==> src/rtl/sort_pkg.sv <==
// sort_pkg: shared state encoding and default frame parameters for the sort sequencer
package sort_pkg;
  typedef enum logic [1:0] {
    LOAD  = 2'd0,
    SORT  = 2'd1,
    DRAIN = 2'd2
  } state_t;
  localparam int N_DEF = 8;
  localparam int W_DEF = 4;
endpackage

==> src/rtl/mag_cmp4.sv <==
// mag_cmp4: combinational 4-bit unsigned magnitude comparator
module mag_cmp4 (
  input  logic [3:0] a,
  input  logic [3:0] b,
  output logic       gt,
  output logic       lt,
  output logic       eq
);
  assign gt = a > b;
  assign lt = a < b;
  assign eq = a == b;
endmodule

==> src/rtl/sort4_sequencer.sv <==
// sort4_sequencer: loads a frame, bubble-sorts it through one shared comparator, streams it out
module sort4_sequencer
  import sort_pkg::*;
#(
  parameter int N = N_DEF,
  parameter int W = W_DEF
) (
  input  logic         Clk,
  input  logic         Reset,
  input  logic         in_valid,
  input  logic [W-1:0] in_data,
  output logic         in_ready,
  output logic         out_valid,
  output logic [W-1:0] out_data,
  input  logic         out_ready,
  output logic         busy,
  output logic [7:0]   swap_cnt,
  output logic         done
);
  localparam int PW = $clog2(N);
  state_t         state;
  logic [W-1:0]   buf_q [N];
  logic [PW-1:0]  wr_ptr, rd_ptr, idx, idx_n, pass;
  logic           swapped;
  logic [W-1:0]   cmp_a, cmp_b;
  logic           gt, lt, eq;
  assign idx_n     = idx + 1'b1;
  assign cmp_a     = buf_q[idx];
  assign cmp_b     = buf_q[idx_n];
  assign in_ready  = state == LOAD;
  assign busy      = state == SORT;
  assign out_valid = state == DRAIN;
  assign out_data  = (state == DRAIN) ? buf_q[rd_ptr] : '0;
  assign done      = (state == DRAIN) && out_ready && (rd_ptr == PW'(N - 1));
  mag_cmp4 u_cmp (
    .a  (cmp_a),
    .b  (cmp_b),
    .gt (gt),
    .lt (lt),
    .eq (eq)
  );
  assert property (@(posedge Clk) disable iff (Reset) $onehot({gt, lt, eq}));
  always_ff @(posedge Clk) begin
    if (Reset) begin
      state    <= LOAD;
      wr_ptr   <= '0;
      rd_ptr   <= '0;
      idx      <= '0;
      pass     <= '0;
      swapped  <= 1'b0;
      swap_cnt <= '0;
      for (int i = 0; i < N; i++) buf_q[i] <= '0;
    end else begin
      case (state)
        LOAD: if (in_valid) begin
          buf_q[wr_ptr] <= in_data;
          wr_ptr        <= wr_ptr + 1'b1;
          if (wr_ptr == PW'(N - 1)) begin
            state    <= SORT;
            wr_ptr   <= '0;
            idx      <= '0;
            pass     <= '0;
            swapped  <= 1'b0;
            swap_cnt <= '0;
          end
        end
        SORT: begin
          if (gt) begin
            buf_q[idx]   <= cmp_b;
            buf_q[idx_n] <= cmp_a;
            swap_cnt     <= (swap_cnt == 8'hff) ? swap_cnt : swap_cnt + 8'd1;
          end
          if (idx == PW'(N - 2)) begin
            // a clean pass, or N-1 passes, guarantees the frame is ordered
            if (!(swapped || gt) || pass == PW'(N - 2)) state <= DRAIN;
            else pass <= pass + 1'b1;
            swapped <= 1'b0;
            idx     <= '0;
          end else begin
            idx     <= idx_n;
            swapped <= swapped | gt;
          end
        end
        DRAIN: if (out_ready) begin
          rd_ptr <= rd_ptr + 1'b1;
          if (rd_ptr == PW'(N - 1)) begin
            state  <= LOAD;
            rd_ptr <= '0;
          end
        end
        default: state <= LOAD;
      endcase
    end
  end
endmodule

==> config.mk <==
export PLATFORM = ihp-sg13g2
export DESIGN_NAME = sort4_sequencer
export DESIGN_NICKNAME = d
export VERILOG_FILES = /design/src/rtl/sort_pkg.sv /design/src/rtl/mag_cmp4.sv /design/src/rtl/sort4_sequencer.sv
export SDC_FILE = /design/constraint.sdc
export NUM_CORES = 1
export LEC_CHECK = 0
export ABC_AREA = 1
export BUFFER_PORTS_ARGS = -buffer_cell sg13g2_buf_2
export CORE_AREA = 25 25 189 111
export DETAILED_ROUTE_END_ITERATION = 10
export DIE_AREA = 0 0 214 136
export PLACE_DENSITY = 0.82
export SLEW_MARGIN = 20
export SYNTH_ARGS = -nofsm -noshare
export SYNTH_HDL_FRONTEND = slang
export SYNTH_SLANG_ARGS = --single-unit
==> constraint.sdc <==
create_clock -name Clk -period 2.6 [get_ports Clk]
set_clock_uncertainty 0.15 [all_clocks]
set_input_delay 0.13 -clock Clk [delete_from_list [all_inputs] [get_ports Clk]]
set_output_delay 0.13 -clock Clk [all_outputs]
set_load 0.05 [all_outputs]
### Word level (Yosys, flattened, before mapping)

Memory sizes are Yosys's and may differ from the RTL's. A register that Yosys moved wholly into a read port is not among the register bits.
Index checks and enable logic that the tools add are counted.

* bits in registers: 23
* memory bits (writable): 32
* input port bits: 8
* output and inout bits: 16
* memories kept: 1

Memory list
* buf_q: words 8, bits a word 4, read ports 3, clocked after memory_dff 2, wr ports 8, line sort4_sequencer.sv:22 `logic [W-1:0] buf_q [N];`

* add/subtract/negate cells: 5
* order comparisons: 1
* equal/unequal tests: 16
* mux-type cells: 49
* bitwise logic cells: 1
* reduce and logical (&&, ||, !) cells: 16

Operator list (count)
* 3-bit 2-to-1 mux: 14
* 8-bit 2-to-1 mux: 4
* 1-bit 2-to-1 mux: 16
* 4-bit 2-to-1 mux: 4
* 8-bit case mux with 2 select lines: 1
* 3-bit by 1-bit adder with 3-bit output, second input constant: 4
* 3-bit equality test, second input constant: 4
* 2-bit 2-to-1 mux: 6
* 2-bit by 1-bit != test with 1-bit output, second input constant: 6
* 3-bit case mux with 2 select lines: 2
* 4-bit OR reduction: 3
* 5-bit AND reduction: 2
* 8-bit by 1-bit adder with 8-bit output, second input constant: 1
* 8-bit equality test, second input constant: 1
* 2-bit != test, second input constant: 3
* 2-bit case mux with 3 select lines: 1
* 6-bit AND reduction: 1
* 4-bit > comparator: 1
* 2-bit AND reduction: 2
* 3-bit AND reduction: 1
* 2-bit by 1-bit equality test with 1-bit output, second input constant: 1
* 2-bit equality test, second input constant: 1
* 1-bit logical AND: 2
* 2-bit logical NOT: 1
* other kinds (5): 6

### Depth between registers and ports, before layout

Gate-level depths: netlist of run 1.
An unclocked memory read counts as a cell.

* depth in word-level cells: 9
* mapped depth: 22
* depth with buffers taken out: 20

### By module

From an unflattened synthesis of run 1, not the netlist that was laid out.

* cells, all modules: 640
* area, all modules: 7867.0 um2

Modules (own cells, without submodules)
* sort4_sequencer: instances 1, cells each 611, area an instance 7598.5 um2
* mag_cmp4: instances 1, cells each 29, area an instance 268.5 um2

### Least setup slack after synthesis of run 1

No wires, ideal clock.

* path kind: flip-flop to flip-flop
* start: register state[0]
* end: memory buf_q[2][0] (netlist bit)
* data arrival time: 1.799 ns
* required time: 2.332 ns
* setup slack: 0.533 ns
* stages on the path, launching flop included: 14
* path buffers: 3
* cells stage by stage: dfrbpq_1 -> inv_1 -> nor2_1 -> inv_1 -> nor2_2 -> nand3_1 -> buf_8 -> nand2_1 -> nand3_1 -> buf_4 -> buf_8 -> nor3_1 -> nor2b_1 -> nand2_1

RTL lines
* start, declared: line sort4_sequencer.sv:21 `state_t state;`
* start signal, assigned: line sort4_sequencer.sv:45 `state <= LOAD;`
* start signal, assigned: line sort4_sequencer.sv:59 `state <= SORT;`
* start signal, assigned: line sort4_sequencer.sv:75 `if (!(swapped || gt) || pass == PW'(N - 2)) state <= DRAIN;`
* end, declared: line sort4_sequencer.sv:22

==> flow_summary_export.csv, run 1 <==
group,metric,value,unit
critical_path,cp.arrival,2.46,ns
sta,fin_crit_sh,0.937,
clock_network,cts.reportedPaths.clkPinSlew,0.03,ns
place,portBuffers,23,
global_route,grt_pass1_vias,4803,
clock_network,htreeDepth,4,
sta,timing.slew.headroom,0.860,
routing,metal2_length,8830,um
critical_path,worst_setup_path_end_kind,"register",
clock_network,cts-root-buf,"buf_8",
global_route,grt.total_usage,0.0962,
clock_network,tritoncts,"done",
logic_synthesis,syn_area,0.00823,mm^2
power_and_ir_drop,leakage,303,nW
logic_synthesis,yosysUniqueCellTypes,29,
routing,metal4_length,1130,um
die,num_io_pins,24,
clock_network,cts_buffer_depth,2,
die,core,0.0136,mm^2
sta,tightestPinTransition,0.350,ns
flow_run,cap_violations,0,
global_route,gr-total-overflow,0,
routing,drc,0,
logic_synthesis,postSynthAreaPerCell,12.2,um^2
power_and_ir_drop,netSwitchingFraction,0.228,
power_and_ir_drop,p_seq_frac,0.452,
finish,layout_common_cells,"nand2_1 (199), tiehi (61), dfrbpq_1 (60)",
critical_path,cpMostUsedCell,"nand2_1",
logic_synthesis,syn_inst,674,
logic_synthesis,yosys_warnings,1,
status,violations,"fanout limit",
finish,layout_commonest_cell,"nand2_1",
routing,wirelength,20200,um
global_route,antenna_found_initial,0,
routing,vias,4835,
die,die_w,214,um
min_path,hp-class,"primary input to register",
power_and_ir_drop,p_int,2.39,mW
sta,tns,0,ns
routing,route.metal3.wl,10000,um
critical_path,setup.worst_path.start_class,"register",
critical_path,cp.required,2.62,ns
finish,nNetsFinal,797,
routing,vias_per_cell,6.12,
sta,drv_fanout,1,
logic_synthesis,ys_seq_area_frac,0.363,
place,detailed_place_hpwl,15800,um
place,dpl.cell_count,767,
critical_path,path_max_fanout,8,
finish,syn_to_final_growth,15.9,%
routing,ant_nets,0,
power_and_ir_drop,cellPowerDensity,325,mW/mm^2
power_and_ir_drop,pwr-share-comb,0.135,
finish,postLayoutCoreUtil,0.703,
critical_path,crit_type,"register to register",
power_and_ir_drop,power_switching,0.706,mW
die,rows,22,
sta,finalHoldViolations,0,
power_and_ir_drop,power_frac_clock,0.413,
critical_path,path_cells,"buf_2, nor2_2, buf_1, nand2_1, nand2_1, nor2_1, nand2_1, nand2_1, nand2_1, nand2_1, nand2_1, nand2_2, nand3_1, buf_2, nand2_2, nand3_1, buf_1, nor3_1, nor2b_1, nand2_1",
clock_network,numCtsBuffers,17,
sta,fmax,411,MHz
power_and_ir_drop,peakVddDrop,9260,uV
sta,setup_violations,0,
critical_path,max_stage_delay,0.24,ns
routing,avgRoutedWirePerCell,25.6,um
clock_network,clkLatencyLatePin,0.30,ns
logic_synthesis,synth-seq-cells,61,
finish,antenna_cells,0,
routing,drtIter0Drc,365,
clock_network,clock_sinks,61,
sta,period_needed,2.44,ns
status,outcome,"complete, but fails checks",
critical_path,crit_slowest_cell,"dfrbpq_1",
routing,drt_first_pass_iters,5,
die,nWellTaps,0,
die,die_height,136,um
sta,finalMaxSlewViolations,0,
finish,fin_cells,790,
global_route,grt_max_degree,17,
die,initial_core_util,0.606,
die,dieArea,0.0291,mm^2
place,gp_congestion,0.533,
finish,drive_gt1_frac,0.111,
global_route,grt_pass1_wl,31300,um
[synthesized netlist by cell type, drive strengths merged]
| master | n | area [um^2] |
|---|---|---|
| a21o | 1 | 12.7 |
| a21oi | 44 | 415 |
| a221oi | 4 | 58.1 |
| a22oi | 7 | 75.9 |
| and2 | 1 | 9.07 |
| buf | 26 | 412 |
| dfrbpq | 61 | 2990 |
| inv | 62 | 367 |
| nand2 | 216 | 1630 |
| nand2b | 7 | 63.5 |
| nand3 | 56 | 508 |
| nand4 | 7 | 76.2 |
| nor2 | 64 | 490 |
| nor2b | 38 | 356 |
| nor3 | 42 | 417 |
| o21ai | 36 | 327 |
| tiehi | 1 | 7.26 |
| xnor2 | 1 | 14.5 |
[cells by family (layout without fill, tap and decap cells)]
| family | after synthesis | count (layout) | share of synthesized area |
|---|---|---|---|
| buffers and inverters | 88 | 144 | 0.0946 |
| flip-flops | 61 | 61 | 0.363 |
| AND/OR/NAND/NOR | 431 | 431 | 0.431 |
| XOR/XNOR | 1 | 1 | 0.00176 |
| other | 1 | 61 | 0.000882 |
| AO/OA/AOI/OAI | 92 | 92 | 0.108 |
[metrics by stage]
step	worst slack [ns]	instance area [um^2]	power [mW]	hold slack (ns)
floorplan	0.533	8660	1.70	0.131
global placement	0.265	8720	1.79	0.146
detailed placement	0.221	8720	1.81	0.154
CTS	0.189	9520	3.09	0.0362
global route	-0.0209	9540	3.20	0.0561
finish	0.165	9540	3.10	0.0647
[routing by layer]
metal   share of wire  vias up  track usage
Metal1              -     2391            -
Metal3           0.49      247        0.175
Metal5          0.014        -      0.00240
Metal4          0.056       15     0.000783
Metal2           0.44     2182        0.210
[timing repair]
action / in CTS / in global routing
setup endpoints to repair: 0 / 18
hold buffers: 2 / 0
setup buffers: 0 / 1
endpoints found under the hold margin: 2 / 0
resized for setup: 0 / 5
[worst paths after layout]
kind                   startpoint                     to  slack [ns]  cells after the start
min                     out_ready               register        0.06                      5
max reg2reg   idx[1]$_SDFFE_PP0P_  buf_q[3][2]$_DFFE_PP_        0.16                     20
max           idx[1]$_SDFFE_PP0P_  buf_q[3][2]$_DFFE_PP_        0.16                     20
min reg2reg  pass[0]$_SDFFE_PP0P_   pass[0]$_SDFFE_PP0P_        0.16                      2
[power by group through the flow]
stage,logic (mW),clock network (mW),registers (mW)
6_report,0.418,1.28,1.40
5_1_grt,0.457,1.33,1.40
4_1_cts,0.406,1.29,1.40
3_5_place_dp,0.400,0,1.41
3_3_place_gp,0.389,0,1.41
2_1_floorplan,0.281,0,1.42
[state kept, by name (all words and copies together), names as in the netlist, named ones only]
name and flops:
buf_q 32, idx 3, pass 3, rd_ptr 3, state 2, swap_cnt 8, swapped 1, wr_ptr 3
[critical path: cells and delay by family, from the launching register on]
family	cells	cell delay [ns]
flip-flops	1	0.24
AND/OR/NAND/NOR	16	1.27
buffers and inverters	4	0.64
[layout make-up]
class	instances	area [um^2]
tie	61	443
clock inverter	3	16.3
fill	671	4030
multi-input combinational	524	4450
sequential	61	2990
timing repair buffer	62	521
clock buffer	17	749
inverter	62	367
Note: power is estimated with default switching activity, not from simulation.
==> inputs of run 2 (changes only) <==
PLACE_DENSITY = 0.81   (was 0.82)
==> run 2 against run 1 <==
The flow still finishes with violations (fanout limit). First-iteration DRC count fell by 20%. Wire length fell by 0.96%. Count of clock-buffer cells in the layout did not move. Largest power group unchanged. Highest routed layer unchanged.
==> flow_summary_export.csv, run 2 (same netlist as run 1, synthesis figures left out) <==
group,metric,value,unit
routing,avgRoutedWirePerCell,25.3,um
finish,drive_gt1_frac,0.115,
clock_network,clkLatencyLatePin,0.30,ns
clock_network,cts-root-buf,"buf_8",
die,num_io_pins,24,
critical_path,path_cells,"buf_1, nand2_1, nand3_1, nand2_1, nand2_1, nand2_1, nand2_1, nor2b_2, nand2_2, nand3_1, buf_4, buf_1, nand2_1, nand3_1, buf_1, nor3_1, nor2b_1, nand2_1",
global_route,grt_pass1_wl,30600,um
finish,layout_common_cells,"nand2_1 (197), tiehi (61), dfrbpq_1 (60)",
routing,drt_first_pass_iters,5,
die,core,0.0136,mm^2
die,rows,22,
finish,layout_commonest_cell,"nand2_1",
sta,rsz0062_at_grt,"false",
sta,finalWorstSetupSlack,0.241,ns
critical_path,crit_slowest_cell,"dfrbpq_1",
finish,nNetsFinal,800,
clock_network,numCtsBuffers,17,
sta,timing.slew.headroom,0.876,
power_and_ir_drop,pwr-share-comb,0.136,
place,gp_congestion,0.570,
clock_network,cts_buffer_depth,2,
sta,fmax,424,MHz
routing,wirelength,20100,um
status,violations,"fanout limit",
power_and_ir_drop,leakage,296,nW
power_and_ir_drop,power_switching,0.708,mW
power_and_ir_drop,netSwitchingFraction,0.228,
sta,hold_ws,0.0193,ns
clock_network,clock_sinks,61,
sta,setup_violations,0,
critical_path,path_max_fanout,8,
clock_network,cts.reportedPaths.clkPinSlew,0.03,ns
sta,tns,0,ns
power_and_ir_drop,power_frac_clock,0.413,
global_route,grt_max_degree,17,
sta,finalMaxSlewViolations,0,
critical_path,cp.arrival,2.38,ns
critical_path,worst_setup_path_end_kind,"register",
routing,drtIter0Drc,291,
finish,antenna_cells,0,
finish,reg.largest.list,"buf_q: 32 flops, swap_cnt: 8 flops",
routing,vias,4798,
global_route,grt_pass1_vias,4665,
sta,fin_crit_sh,0.907,
min_path,hp-class,"primary input to register",
global_route,antenna_found_initial,0,
place,preCtsSetupSlack,0.0733,ns
die,dieArea,0.0291,mm^2
critical_path,crit_type,"register to register",
flow_run,cap_violations,0,
global_route,gr-total-overflow,0,
power_and_ir_drop,finalPower,3.10,mW
critical_path,cp.required,2.62,ns
sta,drv_fanout,1,
sta,finalHoldViolations,0,
routing,drc,0,
finish,fillers,704,
place,detailed_place_hpwl,16000,um
power_and_ir_drop,p_seq_frac,0.451,
status,outcome,"complete, but fails checks",
finish,largest_reg_flops,32,
die,nWellTaps,0,
die,initial_core_util,0.606,
power_and_ir_drop,p_int,2.39,mW
place,portBuffers,23,
die,die_w,214,um
critical_path,max_stage_delay,0.29,ns
die,die_height,136,um
sta,period_needed,2.36,ns
clock_network,htreeDepth,4,
clock_network,tritoncts,"done",
power_and_ir_drop,cellPowerDensity,324,mW/mm^2
critical_path,cpMostUsedCell,"nand2_1",
global_route,grt.total_usage,0.0950,
finish,syn_to_final_growth,16.4,%
finish,multi_input_area,0.00446,mm^2
routing,vias_per_cell,6.05,
routing,ant_nets,0,
sta,tightestPinTransition,0.311,ns
critical_path,setup.worst_path.start_class,"register",
finish,regMostFlops,"buf_q",
finish,regArea,0.00299,mm^2
power_and_ir_drop,peakVddDrop,15700,uV
-- run 2: changes by cell type in the layout (fill, tap and decap cells not counted), sizes merged --
cell and change:
buf +3
-- run 2: cell type report --
| class | count | area share |
|---|---|---|
| Multi-Input combinational cell | 524 | 0.466 |
| Sequential cell | 61 | 0.312 |
| Clock buffer | 17 | 0.0783 |
| Timing Repair Buffer | 65 | 0.0574 |
| Tie cell | 61 | 0.0462 |
| Inverter | 62 | 0.0383 |
| Clock inverter | 3 | 0.00171 |
-- run 2: through the flow --
stage               instance area, um^2  std cells  utilization
CTS                                9510        788        0.701
global route                       9570        793        0.705
finish                             9570        793        0.705
detailed placement                 8710        766        0.642
global placement                   8710        766        0.642
floorplan                          8660        734            -
-- run 2: layer usage --
metal   vias to the layer above  track usage  part of all wire  wire (um)
Metal5                        -      0.00216             0.012        249
Metal1                     2402            -                 -          -
Metal4                       16     0.000313             0.048        960
Metal3                      203        0.182              0.52      10400
Metal2                     2177        0.196              0.42       8400
-- run 2: power groups by stage --
stage               Sequential, mW  Combinational (mW)  Clock [mW]
floorplan                     1.42               0.281           0
global placement              1.40               0.388           0
detailed placement            1.41               0.399           0
CTS                           1.39               0.404        1.30
global route                  1.40               0.461        1.35
finish                        1.40               0.423        1.28
-- run 2: final timing paths --
path | start | depth (start not counted) | endpoint | slack (ns)
max | register | 18 | buf_q[2][1]$_DFFE_PP_ | 0.24
min | out_ready | 5 | register | 0.02
max reg2reg | register | 18 | buf_q[2][1]$_DFFE_PP_ | 0.24
min reg2reg | pass[0]$_SDFFE_PP0P_ | 2 | pass[0]$_SDFFE_PP0P_ | 0.16
-- run 2: timing repair --
item                       CTS  global route
setup buffers                0             5
hold buffers                 2             0
hold endpoints to repair     5             0
setup endpoints to repair    0            32
gates resized for setup      0             7
-- run 2: critical path, delay by kind of cell (launching register included) --
family	cells	cell delay (ns)
buffers and inverters	4	0.61
DFF	1	0.29
and+or+nand+nor	14	1.18
==> inputs of run 3 (changes only) <==
ABC_AREA = not set   (was 1)
CORE_AREA = 25 25 191 112   (was 25 25 189 111)
DIE_AREA = 0 0 216 137   (was 0 0 214 136)
==> run 3 against run 2 <==
The run still ends with fanout limit unresolved. Final cell count fell by 16%. Count of clock-buffer cells in the layout is the same. Largest power group unchanged. Design area increased by 0.66%. Fmax shrank 5.8%. Wire length increased by 8.9%. Largest cell class unchanged. Worst hold slack improved by 0.10 ns. Total power is 0.96% lower. Global-route usage grew 0.25 points. Die area rose by 1.7%. Critical path type unchanged. Setup slack got worse by 0.14 ns.
==> flow_summary_export.csv, run 3 <==
group,metric,value,unit
clock_network,cts.reportedPaths.clkPinSlew,0.03,ns
die,num_io_pins,24,
global_route,antenna_found_initial,0,
routing,metal4_length,1660,um
global_route,grt_pass1_wl,32800,um
logic_synthesis,post-synth-top-count-cell,"dfrbpq_1",
global_route,gr-total-overflow,0,
global_route,grt.total_usage,0.0975,
logic_synthesis,syn_inst,564,
routing,vias_per_cell,7.23,
routing,drt_first_pass_iters,5,
clock_network,htreeDepth,4,
place,detailed_place_hpwl,17000,um
logic_synthesis,synth_comb_area_leader,"simple AND/OR/NAND/NOR gates",
power_and_ir_drop,p_int,2.41,mW
logic_synthesis,ys_seq_area_frac,0.356,
logic_synthesis,synth-seq-cells,61,
clock_network,tritoncts,"done",
clock_network,cts-root-buf,"buf_8",
power_and_ir_drop,pwr-share-comb,0.137,
routing,vias,4818,
sta,period_needed,2.50,ns
finish,reg.largest.list,"buf_q: 32 flops, swap_cnt: 8 flops",
finish,fillers,646,
die,initial_core_util,0.611,
logic_synthesis,syn_area,0.00839,mm^2
logic_synthesis,postSynthAreaPerCell,14.9,um^2
finish,drive_gt1_frac,0.104,
critical_path,crit_slowest_cell,"a221oi_1",
critical_path,cpMostUsedCell,"a221oi_1",
clock_network,clock_sinks,61,
routing,top_layer_used,"Metal5",
sta,fin_crit_sh,0.963,
sta,drv_fanout,1,
sta,finalMaxSlewViolations,0,
power_and_ir_drop,power_switching,0.661,mW
power_and_ir_drop,cellPowerDensity,319,mW/mm^2
sta,fmax,399,MHz
routing,wirelength,21800,um
power_and_ir_drop,power_frac_clock,0.419,
logic_synthesis,synth.area.mux_share,0.116,
finish,fin_cells,666,
die,rows,22,
clock_network,numCtsBuffers,17,
critical_path,max_stage_delay,0.33,ns
min_path,hold_path_startpoint,"in_data[3]",
status,violations,"fanout limit",
sta,tns,0,ns
place,portBuffers,23,
min_path,hp-class,"primary input to register",
power_and_ir_drop,netSwitchingFraction,0.215,
finish,nNetsFinal,673,
finish,largest_reg_flops,32,
finish,postLayoutCoreUtil,0.702,
sta,finalHoldViolations,0,
critical_path,cp.required,2.61,ns
die,die_height,137,um
critical_path,worst_setup_path_end_kind,"register",
critical_path,setup.worst_path.start_class,"register",
routing,drtIter0Drc,565,
routing,drc,0,
global_route,grt_max_degree,17,
routing,metal2_length,8580,um
logic_synthesis,yosys_warnings,1,
logic_synthesis,synthXorXnorAreaFrac,0.0121,
critical_path,cp.arrival,2.52,ns
critical_path,r2r_cells,10,
die,dieArea,0.0296,mm^2
power_and_ir_drop,leakage,313,nW
logic_synthesis,yosysUniqueCellTypes,38,
sta,timing.slew.headroom,0.779,
sta,tightestPinTransition,0.554,ns
place,gp_congestion,0.619,
clock_network,cts_buffer_depth,2,
die,nWellTaps,0,
finish,layout_common_cells,"dfrbpq_1 (61), tiehi (61), o21ai_1 (60)",
die,die_w,216,um
logic_synthesis,synthSimpleGateAreaFrac,0.225,
flow_run,cap_violations,0,
finish,regMostFlops,"buf_q",
global_route,grt_pass1_vias,4707,
place,dpl.cell_count,636,
critical_path,path_cells,"mux4_1, and2_1, a21oi_1, nor2_1, a221oi_1, a21o_2, buf_1, a21oi_2, a221oi_1, o21ai_1",
logic_synthesis,synth_ff_type,"dfrbpq_1",
sta,setup_violations,0,
sta,rsz0062_at_grt,"false",
logic_synthesis,netlist_top_cells_area,"dfrbpq_1 (36%), mux4_1 (8.2%), o21ai_1 (6.5%), a22oi_1 (4.5%), nor2_1 (4.1%)",
critical_path,path_max_fanout,8,
logic_synthesis,yosys.area.top_type,"dfrbpq_1",
die,core,0.0137,mm^2
critical_path,crit_type,"register to register",
power_and_ir_drop,p_seq_frac,0.444,
finish,antenna_cells,0,
routing,route.metal3.wl,10600,um
logic_synthesis,synth_common_cells,"dfrbpq_1 (61), o21ai_1 (60), nor2_1 (47)",
finish,syn_to_final_growth,14.9,%
routing,ant_nets,0,
logic_synthesis,synth_compound_area_frac,0.191,
logic_synthesis,yosysTopAreaCellShare,0.356,
status,outcome,"complete, but fails checks",
min_path,min_delay_path_depth,5,
routing,avgRoutedWirePerCell,32.8,um
clock_network,clkLatencyLatePin,0.30,ns
power_and_ir_drop,peakVddDrop,6230,uV
## run 3: logic make-up after synthesis
group	count (synthesis)
buffers and inverters	90
AO/OA/AOI/OAI	154
multiplexers	34
flip-flops	61
AND/OR/NAND/NOR	217
other	1
XOR/XNOR	7
## run 3: what timing repair did
| action | 4_1_cts | 5_1_grt |
|---|---|---|
| resized for setup | 0 | 3 |
| hold endpoints to repair | 11 | 0 |
| endpoints found under the setup margin | 0 | 10 |
| setup buffers | 0 | 5 |
| hold buffers | 5 | 0 |
## run 3: final timing paths
| path | end | slack [ns] |
|---|---|---|
| min reg2reg | swapped$_SDFFE_PP0P_ | 0.17 |
| min | buf_q[7][3]$_DFFE_PP_ | 0.12 |
| max | buf_q[2][0]$_DFFE_PP_ | 0.1 |
| max reg2reg | buf_q[2][0]$_DFFE_PP_ | 0.1 |
## run 3: metal layers
| layer | vias to the layer above | global-route usage |
|---|---|---|
| Metal1 | 2203 | - |
| Metal2 | 2191 | 0.198 |
| Metal3 | 359 | 0.177 |
| Metal4 | 65 | 0.00292 |
| Metal5 | - | 0.0120 |
## run 3: final cells by class
cell class | count | area, um^2 | area share
Multi-Input combinational cell | 412 | 4570 | 0.474
Sequential cell | 61 | 2990 | 0.310
Clock buffer | 17 | 749 | 0.0777
Timing Repair Buffer | 70 | 639 | 0.0663
Tie cell | 61 | 443 | 0.0459
Inverter | 42 | 232 | 0.0241
Clock inverter | 3 | 16.3 | 0.00169
## run 3: per-stage QoR
stage | hold slack (ns) | total power [mW] | cell area, um^2 | setup slack, ns
after CTS | 0.0809 | 3.06 | 9570 | 0.124
after global placement | 0.134 | 1.75 | 8720 | 0.234
after global routing | 0.118 | 3.15 | 9640 | 0.00429
final | 0.121 | 3.07 | 9640 | 0.0966
after floorplan | 0.103 | 1.69 | 8820 | 0.699
after detailed placement | 0.145 | 1.76 | 8720 | 0.164
## run 3: worst max-delay path: cells and delay by family (launching register included)
kind / cells / cell delay (ns)
multiplexers: 1 / 0.29
buffers and inverters: 1 / 0.17
flip-flops: 1 / 0.31
AO/OA/AOI/OAI: 6 / 1.28
AND/OR/NAND/NOR: 2 / 0.17
## run 3: power by group through the flow
stage / clock [mW] / sequential, mW / combinational (mW)
detailed placement: 0 / 1.37 / 0.392
global route: 1.34 / 1.36 / 0.444
CTS: 1.30 / 1.36 / 0.400
floorplan: 0 / 1.35 / 0.338
finish: 1.29 / 1.36 / 0.420
global placement: 0 / 1.37 / 0.380
